<file path="config.mk">
export PLATFORM = ihp-sg13g2
export DESIGN_NAME = data_mem_initiator
export DESIGN_NICKNAME = d
export VERILOG_FILES = /design/src/rtl/mem_if_pkg.sv /design/src/rtl/mem_req_encode.sv /design/src/rtl/data_mem_initiator.sv
export SDC_FILE = /design/constraint.sdc
export NUM_CORES = 1
export LEC_CHECK = 0
export BUFFER_PORTS_ARGS = -buffer_cell sg13g2_buf_2
export CORE_UTILIZATION = 48
export CTS_CLUSTER_SIZE = 6
export DETAILED_ROUTE_END_ITERATION = 8
export GPL_ROUTABILITY_DRIVEN = 0
export GPL_TIMING_DRIVEN = 0
export MAX_ROUTING_LAYER = Metal4
export PLACE_DENSITY = 0.79
export SLEW_MARGIN = 40
export SYNTH_ARGS = -nofsm -noshare
export SYNTH_HDL_FRONTEND = slang
export SYNTH_SLANG_ARGS = --single-unit
export TNS_END_PERCENT = 50
</file>
<file path="constraint.sdc">
create_clock -name clk -period 2.61 [get_ports clk]
set_clock_uncertainty 0.15 [all_clocks]
set_input_delay 0.261 -clock clk [delete_from_list [all_inputs] [get_ports clk]]
set_output_delay 0.261 -clock clk [all_outputs]
set_load 0.01 [all_outputs]
</file>
<file path="src/rtl/mem_if_pkg.sv">
// Shared definitions for the processor data-memory interface: size codes,
// mask encodings, initiator FSM states and the LED store address.
package mem_if_pkg;
  localparam logic [1:0] SZ_BYTE = 2'd0;
  localparam logic [1:0] SZ_HALF = 2'd1;
  localparam logic [1:0] SZ_WORD = 2'd2;

  localparam logic [2:0] MASK_B = 3'b001;
  localparam logic [2:0] MASK_H = 3'b011;
  localparam logic [2:0] MASK_W = 3'b111;

  localparam logic [31:0] LED_ADDR = 32'h2000;

  typedef enum logic [1:0] {
    S_IDLE  = 2'd0,
    S_ISSUE = 2'd1,
    S_WAIT  = 2'd2,
    S_RESP  = 2'd3
  } state_t;
endpackage

</file>
<file path="src/rtl/mem_req_encode.sv">
// Combinational request decode: {sign, mask} for the memory plus a flag for
// accesses that must never reach memory (misaligned or illegal size).
module mem_req_encode
  import mem_if_pkg::*;
(
  input  logic [1:0] size,
  input  logic       zero_ext,
  input  logic       write,
  input  logic [1:0] addr_lo,
  output logic [3:0] sign_mask,
  output logic       misaligned
);
  logic [2:0] mask;

  always_comb begin
    mask       = 3'b000;
    misaligned = 1'b0;
    case (size)
      SZ_BYTE: mask = MASK_B;
      SZ_HALF: begin
        mask       = MASK_H;
        misaligned = addr_lo[0];
      end
      SZ_WORD: begin
        mask       = MASK_W;
        misaligned = |addr_lo;
      end
      default: misaligned = 1'b1;
    endcase
  end

  // stores never sign-extend; only loads honour the unsigned flag
  assign sign_mask = {~zero_ext & ~write, mask};
endmodule

</file>
<file path="src/rtl/data_mem_initiator.sv">
// Load/store initiator: one registered strobe per access, fixed read latency,
// one response per accepted request; misaligned requests bypass memory.
module data_mem_initiator
  import mem_if_pkg::*;
#(
  parameter int ADDR_W     = 32,
  parameter int DATA_W     = 32,
  parameter int RD_LATENCY = 1
) (
  input  logic              clk,
  input  logic              rst,
  input  logic              req_valid,
  output logic              req_ready,
  input  logic              req_write,
  input  logic [ADDR_W-1:0] req_addr,
  input  logic [DATA_W-1:0] req_wdata,
  input  logic [1:0]        req_size,
  input  logic              req_unsigned,
  output logic              resp_valid,
  output logic [DATA_W-1:0] resp_rdata,
  output logic              resp_err,
  output logic [ADDR_W-1:0] mem_addr,
  output logic [DATA_W-1:0] mem_write_data,
  output logic              mem_memwrite,
  output logic              mem_memread,
  output logic [3:0]        mem_sign_mask,
  input  logic [DATA_W-1:0] mem_read_data
);
  localparam int CNT_W = (RD_LATENCY > 1) ? $clog2(RD_LATENCY) : 1;

  state_t           state, state_nx;
  logic [CNT_W-1:0] cnt;
  logic             accept, lat_done, is_load;
  logic [3:0]       sign_mask;
  logic             misaligned;

  mem_req_encode u_enc (
    .size       (req_size),
    .zero_ext   (req_unsigned),
    .write      (req_write),
    .addr_lo    (req_addr[1:0]),
    .sign_mask  (sign_mask),
    .misaligned (misaligned)
  );

  assign req_ready  = (state == S_IDLE) || (state == S_RESP);
  assign resp_valid = (state == S_RESP);
  assign accept     = req_valid & req_ready;
  assign lat_done   = (cnt == CNT_W'(RD_LATENCY - 1));

  always_comb begin
    state_nx = state;
    case (state)
      S_IDLE, S_RESP: begin
        if (accept) state_nx = misaligned ? S_RESP : S_ISSUE;
        else        state_nx = S_IDLE;
      end
      S_ISSUE: state_nx = S_WAIT;
      S_WAIT:  if (lat_done) state_nx = S_RESP;
      default: state_nx = S_IDLE;
    endcase
  end

  always_ff @(posedge clk or posedge rst) begin
    if (rst) begin
      state          <= S_IDLE;
      cnt            <= '0;
      is_load        <= 1'b0;
      resp_rdata     <= '0;
      resp_err       <= 1'b0;
      mem_addr       <= '0;
      mem_write_data <= '0;
      mem_memwrite   <= 1'b0;
      mem_memread    <= 1'b0;
      mem_sign_mask  <= 4'b0;
    end else begin
      state        <= state_nx;
      mem_memread  <= 1'b0;
      mem_memwrite <= 1'b0;
      if ((state == S_WAIT) && !lat_done) cnt <= cnt + 1'b1;
      else                                cnt <= '0;
      if (accept) begin
        mem_addr       <= req_addr;
        mem_write_data <= req_wdata;
        mem_sign_mask  <= sign_mask;
        is_load        <= ~req_write;
        resp_err       <= misaligned;
        if (misaligned) begin
          resp_rdata <= '0;
        end else begin
          mem_memread  <= ~req_write;
          mem_memwrite <= req_write;
        end
      end
      // capture on the edge entering RESP; memory extended the data already
      if ((state == S_WAIT) && lat_done)
        resp_rdata <= is_load ? mem_read_data : '0;
    end
  end
endmodule

</file>
==> flow_summary.toml, run 1 <==
[layout]
layout.cells.most_common = "sg13g2_buf_2"
layout.filler_cells = 595
synthToLayoutAreaGrowth_pct = 53.5
post_route_cells_drive_above_1_share = 0.346
register_area_sq_mm = 0.00519
layout.core_utilization = 0.757
nNetsFinal = 783
antenna_cells = 0
multi_input_area_sq_mm = 0.00229
most-common-layout-cells = "207 x sg13g2_buf_2, 106 x sg13g2_dfrbpq_1, 99 x sg13g2_dlygate4sd3_1"
number_of_cells_in_the_finished_layout_apart_from_fillers = 684

[detailed_routing]
wl_metal2_um = 12000
dr.first_iter.drc_count = 236
metal3WireLength_um = 7790
number_of_vias_per_cell_after_detailed_routing = 5.58
drc_viols = 0
total_number_of_vias = 3820
metal4WireLength_um = 547
route.final.wire_length_um = 20400
firstDrtPassIters = 4
antenna_violating_nets_post_route = 0
route.detailed.wl_per_inst_um = 29.8

[timing]
setup_repair_after_global_routing_missed_its_margin = "false"
tns_ns = 0
period_minus_slack_ns = 1.75
fin_crit_sh = 0.669
timing_max_transition_violations_final = 0
final_hold_viol_count = 0
drv_fanout = 1
clock.fmax_mhz = 573
report.final.setup_viol = 0
worst-slew-pin-transition_ns = 0.424
slew_headroom = 0.831

[global_routing]
global_route.usage.total = 0.144
initial_antenna_violation_count = 0
grt_start_max_net_pins = 17
number_of_global_route_vias_before_repair = 4067
grt_remaining_overflow = 0
wire_length_of_the_first_global_routing_pass_um = 30500

[clock_tree]
clockRootBuffer = "sg13g2_buf_4"
tritoncts = "built"
cts_hold_repair.buffers = 99
total_cts_buffers = 17
clockBufferDepth = 2
ctsResizeCount = 0
clk_pin_slew_ns = 0.04
cts_num_sinks = 106
worstSkewPairLatency_ns = 0.33
post_cts.repair.setup_buffers = 0
clock_tree.htree_level_count = 4

[min_path]
worst_hold_path.endpoint = "mem_sign_mask[0]"
worst_hold_path_type = "input port to register"
min_delay_path_depth = 3
timing.hold.worst.start = "req_size[1]"

[setup_path]
crit_type = "register to register"
r2r-start = "state[1]"
crit_path_max_incr_delay_ns = 0.30
cp-end-kind = "register"
ff2ff_setup_slack_ns = 0.86
cp_slowest_cell = "sg13g2_buf_1"
worst_path_most_repeated_cell = "sg13g2_buf_1"
cp.required_ns = 2.67
element_type_at_the_critical_path_start = "register"
worstPathCellList = "xnor2_1 > nand2_1 > buf_4 > buf_1 > buf_8 > buf_1 > mux2_1"
rr_worst_depth = 7
cp.arrival_ns = 1.81
r2r_end = "mem_addr[26]"
critical_path_peak_fanout = 8

[synth]
ys.warnings.count = 1
synthesis.area_per_instance_sq_um = 24.6
syn_area_sq_mm = 0.00783
synth.net_count = 421
netlist-cell-type-count = 18
netlist_instances = 318
yosys_register_bits = 106
synth.largest_area_cell = "sg13g2_dfrbpq_1"
ys_top_cells_by_area = "sg13g2_dfrbpq_1 66%, sg13g2_mux2_1 16%, sg13g2_o21ai_1 3.8%"
synth.yosys.seq_area_share = 0.663
post-synth-top-area-fraction = 0.663

[status]
run_status = "finished with violations"
failing_checks = "fanout limit"

[power]
combinational_share_of_power = 0.339
power_mw = 6.68
power_density_mw_per_mm2 = 556
switching_power_share_of_the_total = 0.249
pwr-share-clk = 0.128
p_seq_frac = 0.534
cell_internal_pwr_mw = 5.02
max-vdd-ir-drop_uv = 8300
leakagePower_nw = 367
switching_power_mw = 1.66

[place]
port_buf_inserts = 207
post-dp-hpwl_um = 14500
placedCellCount = 562

[floorplan]
placementRows = 33
core_region_area_sq_mm = 0.0159
nWellTaps = 0
start_util = 0.494
fp.dieH_um = 163
die_area_sq_mm = 0.0265
floorplan.die.width_um = 163
io_pins = 208

[run]
max-cap-violations = 0
[power by group through the flow]
stage / clock, mW / sequential, mW / combinational, mW
4_1_cts: 0.871 / 3.56 / 2.25
3_3_place_gp: 0 / 3.57 / 2.04
3_5_place_dp: 0 / 3.57 / 2.16
6_report: 0.852 / 3.57 / 2.26
2_1_floorplan: 0 / 3.69 / 1.05
5_1_grt: 0.926 / 3.63 / 2.44
[cell usage after synthesis]
| cell type | n |
|---|---|
| sg13g2_and2_1 | 1 |
| sg13g2_nand2b_1 | 2 |
| sg13g2_nor2_1 | 3 |
| sg13g2_inv_1 | 3 |
| sg13g2_dfrbpq_1 | 106 |
| sg13g2_buf_8 | 10 |
| sg13g2_xnor2_1 | 1 |
| sg13g2_nand2_1 | 35 |
| sg13g2_xor2_1 | 1 |
| sg13g2_buf_1 | 11 |
| sg13g2_nor3_1 | 4 |
| sg13g2_nand3_1 | 32 |
| sg13g2_nor4_2 | 1 |
| sg13g2_a21oi_2 | 1 |
| sg13g2_o21ai_1 | 33 |
| sg13g2_buf_4 | 1 |
| sg13g2_mux2_1 | 70 |
| sg13g2_nor2b_1 | 3 |
[through the flow]
step           hold WS [ns]  setup slack, ns  cell area, sq um
2_1_floorplan         0.147            0.169              7830
3_3_place_gp          0.131           -0.484              9710
4_1_cts              0.0406            0.844             12000
3_5_place_dp          0.136            0.862              9980
6_report             0.0478            0.864             12000
5_1_grt              0.0404            0.735             12000
[flip-flops by register name, indices dropped and copies added (netlist names)]
signal / flops
resp_err: 1
resp_rdata: 32
state: 2
mem_write_data: 32
mem_sign_mask: 4
mem_memread: 1
is_load: 1
mem_addr: 32
mem_memwrite: 1
[per-layer routing]
metal / vias to the layer above / share of wire / global-route usage
Metal3: 104 / 0.38 / 0.142
Metal2: 1800 / 0.59 / 0.287
Metal5: - / 0 / -
Metal1: 1916 / - / -
Metal4: 0 / 0.027 / 0.00278
[cell type report]
| type | count | share of cell area |
|---|---|---|
| sequential | 106 | 0.432 |
| timing repair buffer | 343 | 0.313 |
| multi-input combinational | 187 | 0.191 |
| clock buffer | 17 | 0.0326 |
| buffer | 22 | 0.0275 |
| clock inverter | 6 | 0.00272 |
| inverter | 3 | 0.00136 |
[critical path, delay by kind of cell, from the launching register on]
family                    cells  cell delay [ns]
xor gates and xnor gates      1             0.15
buffers and inverters         4             0.80
and+or+nand+nor               1             0.07
DFF                           1             0.23
muxes                         1             0.23
[kinds of logic (layout without fill, tap and decap cells)]
logic type	count (synthesis)	after routing	synth area share
AO/OA/AOI/OAI	34	34	0.0401
AND/OR/NAND/NOR	81	81	0.0867
flip-flops	106	106	0.663
multiplexers	70	70	0.162
buffers and inverters	25	391	0.0443
XOR/XNOR	2	2	0.00371
[worst max-delay path by stage]
| stage | slack (ns) | cells after the start | to | start |
|---|---|---|---|---|
| after CTS | 0.84 | 7 | mem_write_data[18] | state[1] |
| after floorplan | 0.17 | 1 | is_load | rst |
| after global routing | 0.74 | 7 | mem_addr[19] | state[1] |
| after detailed placement | 0.86 | 7 | mem_write_data[18] | state[1] |
| final | 0.86 | 7 | mem_addr[26] | state[1] |
| after global placement | -0.48 | 2 | mem_addr[5] | rst |
No activity file was read; power rests on OpenSTA's default activity.
==> inputs of run 2 (changes only) <==
CORE_UTILIZATION = 43   (was 48)
PLACE_DENSITY = 0.75   (was 0.79)
clock period = 1.55 ns   (was 2.61 ns; I/O delays follow)
==> run 2 against run 1 <==
The flow still finishes with violations (fanout limit). Register-to-register slack lost 0.74 ns. Maximum frequency grew 23%. Combinational power grew 70%. Cell area grew 0.83%. Critical path depth is the same. Largest cell class unchanged. Largest power group unchanged.
==> flow_summary.toml, run 2 (same netlist as run 1, synthesis figures left out) <==
[setup_path]
crit_path_start = "state[1]"
rr_worst_depth = 7
r2r-start = "state[1]"
worst_setup_path_endpoint = "mem_addr[27]"
crit_type = "register to register"
critical_path_peak_fanout = 8
cp-end-kind = "register"
cp.required_ns = 1.61
ff2ff_setup_slack_ns = 0.13
element_type_at_the_critical_path_start = "register"
cp.arrival_ns = 1.48
r2r_end = "mem_addr[27]"

[timing]
fin_worst_hold_slack_ns = 0.0235
final_hold_viol_count = 0
fin_crit_sh = 0.918
setup_repair_after_global_routing_missed_its_margin = "false"
drv_fanout = 1
tns_ns = 0
slew_headroom = 0.887
period_minus_slack_ns = 1.42
timing_max_transition_violations_final = 0
worst-slew-pin-transition_ns = 0.283
clock.fmax_mhz = 703
report.final.setup_viol = 0

[detailed_routing]
route.detailed.wl_per_inst_um = 30.3
dr.first_iter.drc_count = 177
antenna_violating_nets_post_route = 0
number_of_vias_per_cell_after_detailed_routing = 5.48
firstDrtPassIters = 4
drc_viols = 0
total_number_of_vias = 3779
route.final.wire_length_um = 20900

[min_path]
worst_hold_path_type = "input port to async pin"

[global_routing]
grt_start_max_net_pins = 17
number_of_global_route_vias_before_repair = 4125
wire_length_of_the_first_global_routing_pass_um = 31300
grt_remaining_overflow = 0
initial_antenna_violation_count = 0
global_route.usage.total = 0.135

[layout]
layout_top_registers = "mem_addr: 32 flops, mem_write_data: 32 flops, resp_rdata: 32 flops"
layout.core_utilization = 0.682
layout.cells.most_common = "sg13g2_buf_2"
synthToLayoutAreaGrowth_pct = 54.8
fin_area_sq_mm = 0.0121
nNetsFinal = 788
antenna_cells = 0
post_route_cells_drive_above_1_share = 0.357
most-common-layout-cells = "213 x sg13g2_buf_2, 106 x sg13g2_dfrbpq_1, 102 x sg13g2_dlygate4sd3_1"

[run]
max-cap-violations = 0

[power]
max-vdd-ir-drop_uv = 8620
leakagePower_nw = 479
switching_power_share_of_the_total = 0.250
cell_internal_pwr_mw = 8.47
combinational_share_of_power = 0.341
power_mw = 11.3
pwr-share-clk = 0.128
switching_power_mw = 2.83
p_seq_frac = 0.531
power_density_mw_per_mm2 = 933

[floorplan]
fp.dieH_um = 170
placementRows = 35
io_pins = 208
die_area_sq_mm = 0.0289
core_region_area_sq_mm = 0.0178
floorplan.die.width_um = 170
nWellTaps = 0
start_util = 0.440

[clock_tree]
clockBufferDepth = 2
cts_num_sinks = 106
total_cts_buffers = 17
clock_tree.htree_level_count = 4
worstSkewPairLatency_ns = 0.33
clockRootBuffer = "sg13g2_buf_4"
clk_pin_slew_ns = 0.04
tritoncts = "built"

[status]
run_status = "finished with violations"
failing_checks = "fanout limit"

[place]
port_buf_inserts = 207
post-dp-hpwl_um = 15000
detailed_place.area_sq_mm = 0.00999
run 2: changes by cell type in the layout (fill, tap and decap cells not counted):
cell                  change
sg13g2_buf_8              +1
sg13g2_inv_1              -1
sg13g2_inv_2              +1
sg13g2_buf_4              +1
sg13g2_buf_1              -6
sg13g2_dlygate4sd3_1      +3
sg13g2_buf_2              +6
run 2: per-layer routing:
layer / wire, um / GRT usage
Metal2: 12400 / 0.270
Metal5: 0 / -
Metal4: 482 / 0.000949
Metal3: 7940 / 0.134
run 2: how the worst min path moves through the flow:
stage,cells past startpoint,slack (ns),to,start
2_1_floorplan,1,0.06,mem_memread,req_write
3_3_place_gp,2,0.13,resp_rdata[7],resp_rdata[7]
3_5_place_dp,2,0.14,resp_rdata[4],resp_rdata[4]
4_1_cts,3,0.02,resp_rdata[30],rst
5_1_grt,3,0.02,resp_rdata[30],rst
6_report,3,0.02,resp_rdata[30],rst
run 2: power groups by stage:
| stage | Combinational [mW] | Sequential [mW] | Clock (mW) |
|---|---|---|---|
| 2_1_floorplan | 1.77 | 6.21 | 0 |
| 3_3_place_gp | 3.46 | 5.99 | 0 |
| 3_5_place_dp | 3.65 | 6.02 | 0 |
| 4_1_cts | 3.83 | 6.00 | 1.49 |
| 5_1_grt | 4.14 | 6.12 | 1.57 |
| 6_report | 3.85 | 6.01 | 1.44 |
run 2: worst max-delay path: stages (launching register included):
cell,delay (ns)
sg13g2_dfrbpq_1,0.23
sg13g2_xnor2_1,0.16
sg13g2_nand2_1,0.06
sg13g2_buf_4,0.10
sg13g2_buf_4,0.14
sg13g2_buf_8,0.10
sg13g2_buf_2,0.15
sg13g2_mux2_1,0.20
run 2: what timing repair did:
item                                   in CTS  in global routing
setup endpoints to repair                  48                 42
hold buffers                              102                  0
endpoints found under the hold margin     105                  0
setup buffers                               0                  1
gates cloned                                0                  0
resized for setup                           7                  1
pin swaps                                   0                  1
run 2: cell type report:
| type | count | area [sq um] |
|---|---|---|
| plain buffers | 22 | 330 |
| clock buffers | 17 | 392 |
| clock inverters | 6 | 32.7 |
| fillers | 756 | 5660 |
| inverters | 3 | 18.1 |
| multi-input cells | 187 | 2290 |
| flip-flops and latches | 106 | 5190 |
| repair buffers | 348 | 3860 |
run 2: through the flow:
step | std cells | setup slack [ns]
5_1_grt | 689 | 0.0215
6_report | 689 | 0.127
2_1_floorplan | 318 | 0.109
3_5_place_dp | 563 | -0.169
4_1_cts | 688 | 0.0551
3_3_place_gp | 525 | -0.293
==> inputs of run 3 (changes only) <==
CELL_PAD_IN_SITES_DETAIL_PLACEMENT = 1   (was not set)
CELL_PAD_IN_SITES_GLOBAL_PLACEMENT = 2   (was not set)
CORE_UTILIZATION = 29   (was 43)
==> run 3 against run 2 <==
The flow still finishes with violations (fanout limit). Flip-flop and latch count is the same. Core utilization shrank 21 points. Hold slack gained 0.021 ns. Setup slack gained 0.0054 ns. First-iteration DRC count shrank 52%. Largest cell class unchanged. Via count shrank 4.0%. Total power grew 7.9%. Final cell count is the same. Die area grew 38%. Sequential power is essentially flat. Count of clock-buffer cells in the layout is the same. Cell area grew 2.9%.
==> flow_summary.toml, run 3 (same netlist as run 1, synthesis figures left out) <==
[status]
run_status = "finished with violations"
failing_checks = "fanout limit"

[clock_tree]
clockRootBuffer = "sg13g2_buf_8"
clk_pin_slew_ns = 0.03
clock_tree.htree_level_count = 4
cts_num_sinks = 106
total_cts_buffers = 17
worstSkewPairLatency_ns = 0.30
clockBufferDepth = 2
tritoncts = "built"

[detailed_routing]
dr.first_iter.drc_count = 85
antenna_violating_nets_post_route = 0
firstDrtPassIters = 4
number_of_vias_per_cell_after_detailed_routing = 5.27
route.final.wire_length_um = 21400
drc_viols = 0
total_number_of_vias = 3628
route.detailed.wl_per_inst_um = 31.0

[layout]
most-common-layout-cells = "214 x sg13g2_buf_2, 106 x sg13g2_dfrbpq_1, 101 x sg13g2_dlygate4sd3_1"
antenna_cells = 0
layout_top_registers = "mem_addr: 32 flops, mem_write_data: 32 flops, resp_rdata: 32 flops"
synthToLayoutAreaGrowth_pct = 59.3
layout.filler_cells = 1691
nNetsFinal = 788
fin_area_sq_mm = 0.0125
layout.cells.most_common = "sg13g2_buf_2"
post_route_cells_drive_above_1_share = 0.360

[timing]
period_minus_slack_ns = 1.42
slew_headroom = 0.899
setup_repair_after_global_routing_missed_its_margin = "false"
clock.fmax_mhz = 705
drv_fanout = 1
report.final.setup_viol = 0
fin_crit_sh = 0.915
worst-slew-pin-transition_ns = 0.253
timing_max_transition_violations_final = 0
fin_worst_hold_slack_ns = 0.0445
final_hold_viol_count = 0

[floorplan]
start_util = 0.294
die_area_sq_mm = 0.0397
fp.dieH_um = 199
nWellTaps = 0
placementRows = 43
core_region_area_sq_mm = 0.0266
io_pins = 208
floorplan.die.width_um = 199

[global_routing]
global_route.peak_usage_layer = "Metal2"
metal4_usage = 0.000558
gr-usage-metal3 = 0.110
wire_length_of_the_first_global_routing_pass_um = 31400
grt_remaining_overflow = 0
global_route.usage.total = 0.0988
grt_start_max_net_pins = 17
number_of_global_route_vias_before_repair = 4220
initial_antenna_violation_count = 0
globalRoutemetal2Util = 0.183

[setup_path]
crit_path_max_incr_delay_ns = 0.23
ff2ff_setup_slack_ns = 0.13
cp.arrival_ns = 1.45
worst_path_most_repeated_cell = "sg13g2_buf_4"
crit_type = "register to register"
cp.required_ns = 1.58
element_type_at_the_critical_path_start = "register"
r2r_end = "mem_write_data[23]"
cp_slowest_cell = "sg13g2_dfrbpq_1"
cp-end-kind = "register"
critical_path_peak_fanout = 8
rr_worst_depth = 7
r2r-start = "state[1]"
worstPathCellList = "xnor2_1 > nand2_1 > buf_4 > buf_4 > buf_8 > buf_2 > mux2_1"

[run]
max-cap-violations = 0

[power]
leakagePower_nw = 946
max-vdd-ir-drop_uv = 8250
power_density_mw_per_mm2 = 977

[min_path]
worst_hold_path_type = "input port to register"
timing.hold.worst.start = "req_size[0]"
min_delay_path_depth = 4
worst_hold_path.endpoint = "mem_memread"

[place]
port_buf_inserts = 207
detailed_place.area_sq_mm = 0.00999
post-dp-hpwl_um = 16100
-- run 3: cell count changes in the layout (fill, tap and decap cells not counted) --
cell / previous run / this run
sg13g2_buf_16: 0 / 16
sg13g2_nor3_2: 0 / 1
sg13g2_dlygate4sd3_1: 102 / 101
sg13g2_nor3_1: 4 / 3
sg13g2_buf_2: 213 / 214
sg13g2_buf_4: 3 / 2
sg13g2_buf_8: 27 / 12
-- run 3: worst max-delay path: cells and delay by family, from the launching register on --
| family | cells | cell delay, ns |
|---|---|---|
| buffers and inverters | 4 | 0.50 |
| flip-flops | 1 | 0.23 |
| multiplexers | 1 | 0.19 |
| XOR/XNOR | 1 | 0.15 |
| AND/OR/NAND/NOR | 1 | 0.07 |
-- run 3: final cells by class --
type	instances	area, sq um	share of cell area
Clock buffer	17	749	0.0601
Multi-Input combinational cell	187	2300	0.184
Inverter	3	18.1	0.00145
Clock inverter	6	32.7	0.00262
Sequential cell	106	5190	0.416
Timing Repair Buffer	348	3850	0.309
Buffer	22	330	0.0265
-- run 3: timing repair --
| action | 4_1_cts | 5_1_grt |
|---|---|---|
| hold endpoints to repair | 105 | 0 |
| setup endpoints to repair | 56 | 38 |
| gates resized for setup | 7 | 3 |
| pin swaps | 0 | 1 |
| hold buffers | 101 | 0 |
| setup buffers | 0 | 2 |
-- run 3: stage by stage --
step	setup TNS, ns	power, mW	setup slack, ns	std cells	utilization
2_1_floorplan	0	7.98	0.109	318	-
3_5_place_dp	-12.49	9.74	-0.259	563	0.375
5_1_grt	0	12.8	0.0103	689	0.469
4_1_cts	0	12.3	0.0238	687	0.467
3_3_place_gp	-33.32	9.50	-0.348	525	0.365
6_report	0	12.2	0.133	689	0.469
-- run 3: where the power goes --
group / total [mW] / internal [mW] / switching [mW]
registers: 5.99 / 5.55 / 0.437
clock network: 2.35 / 1.56 / 0.795
logic: 3.85 / 2.14 / 1.71
total: 12.2 / 9.25 / 2.94
-- run 3: routing by layer --
| metal | wire length, um | share of wire |
|---|---|---|
| Metal2 | 12300 | 0.58 |
| Metal3 | 8970 | 0.42 |
| Metal4 | 91 | 0.0043 |
| Metal5 | 0 | 0 |
-- run 3: worst max path at each step --
| stage | from | endpoint | slack [ns] | cells after the start |
|---|---|---|---|---|
| 6_report | state[1] | mem_write_data[23] | 0.13 | 7 |
| 5_1_grt | state[1] | mem_write_data[23] | 0.01 | 7 |
| 4_1_cts | state[1] | mem_write_data[7] | 0.02 | 7 |
| 3_5_place_dp | state[1] | mem_write_data[22] | -0.26 | 7 |
| 3_3_place_gp | rst | mem_write_data[31] | -0.35 | 2 |
| 2_1_floorplan | rst | is_load | 0.11 | 1 |
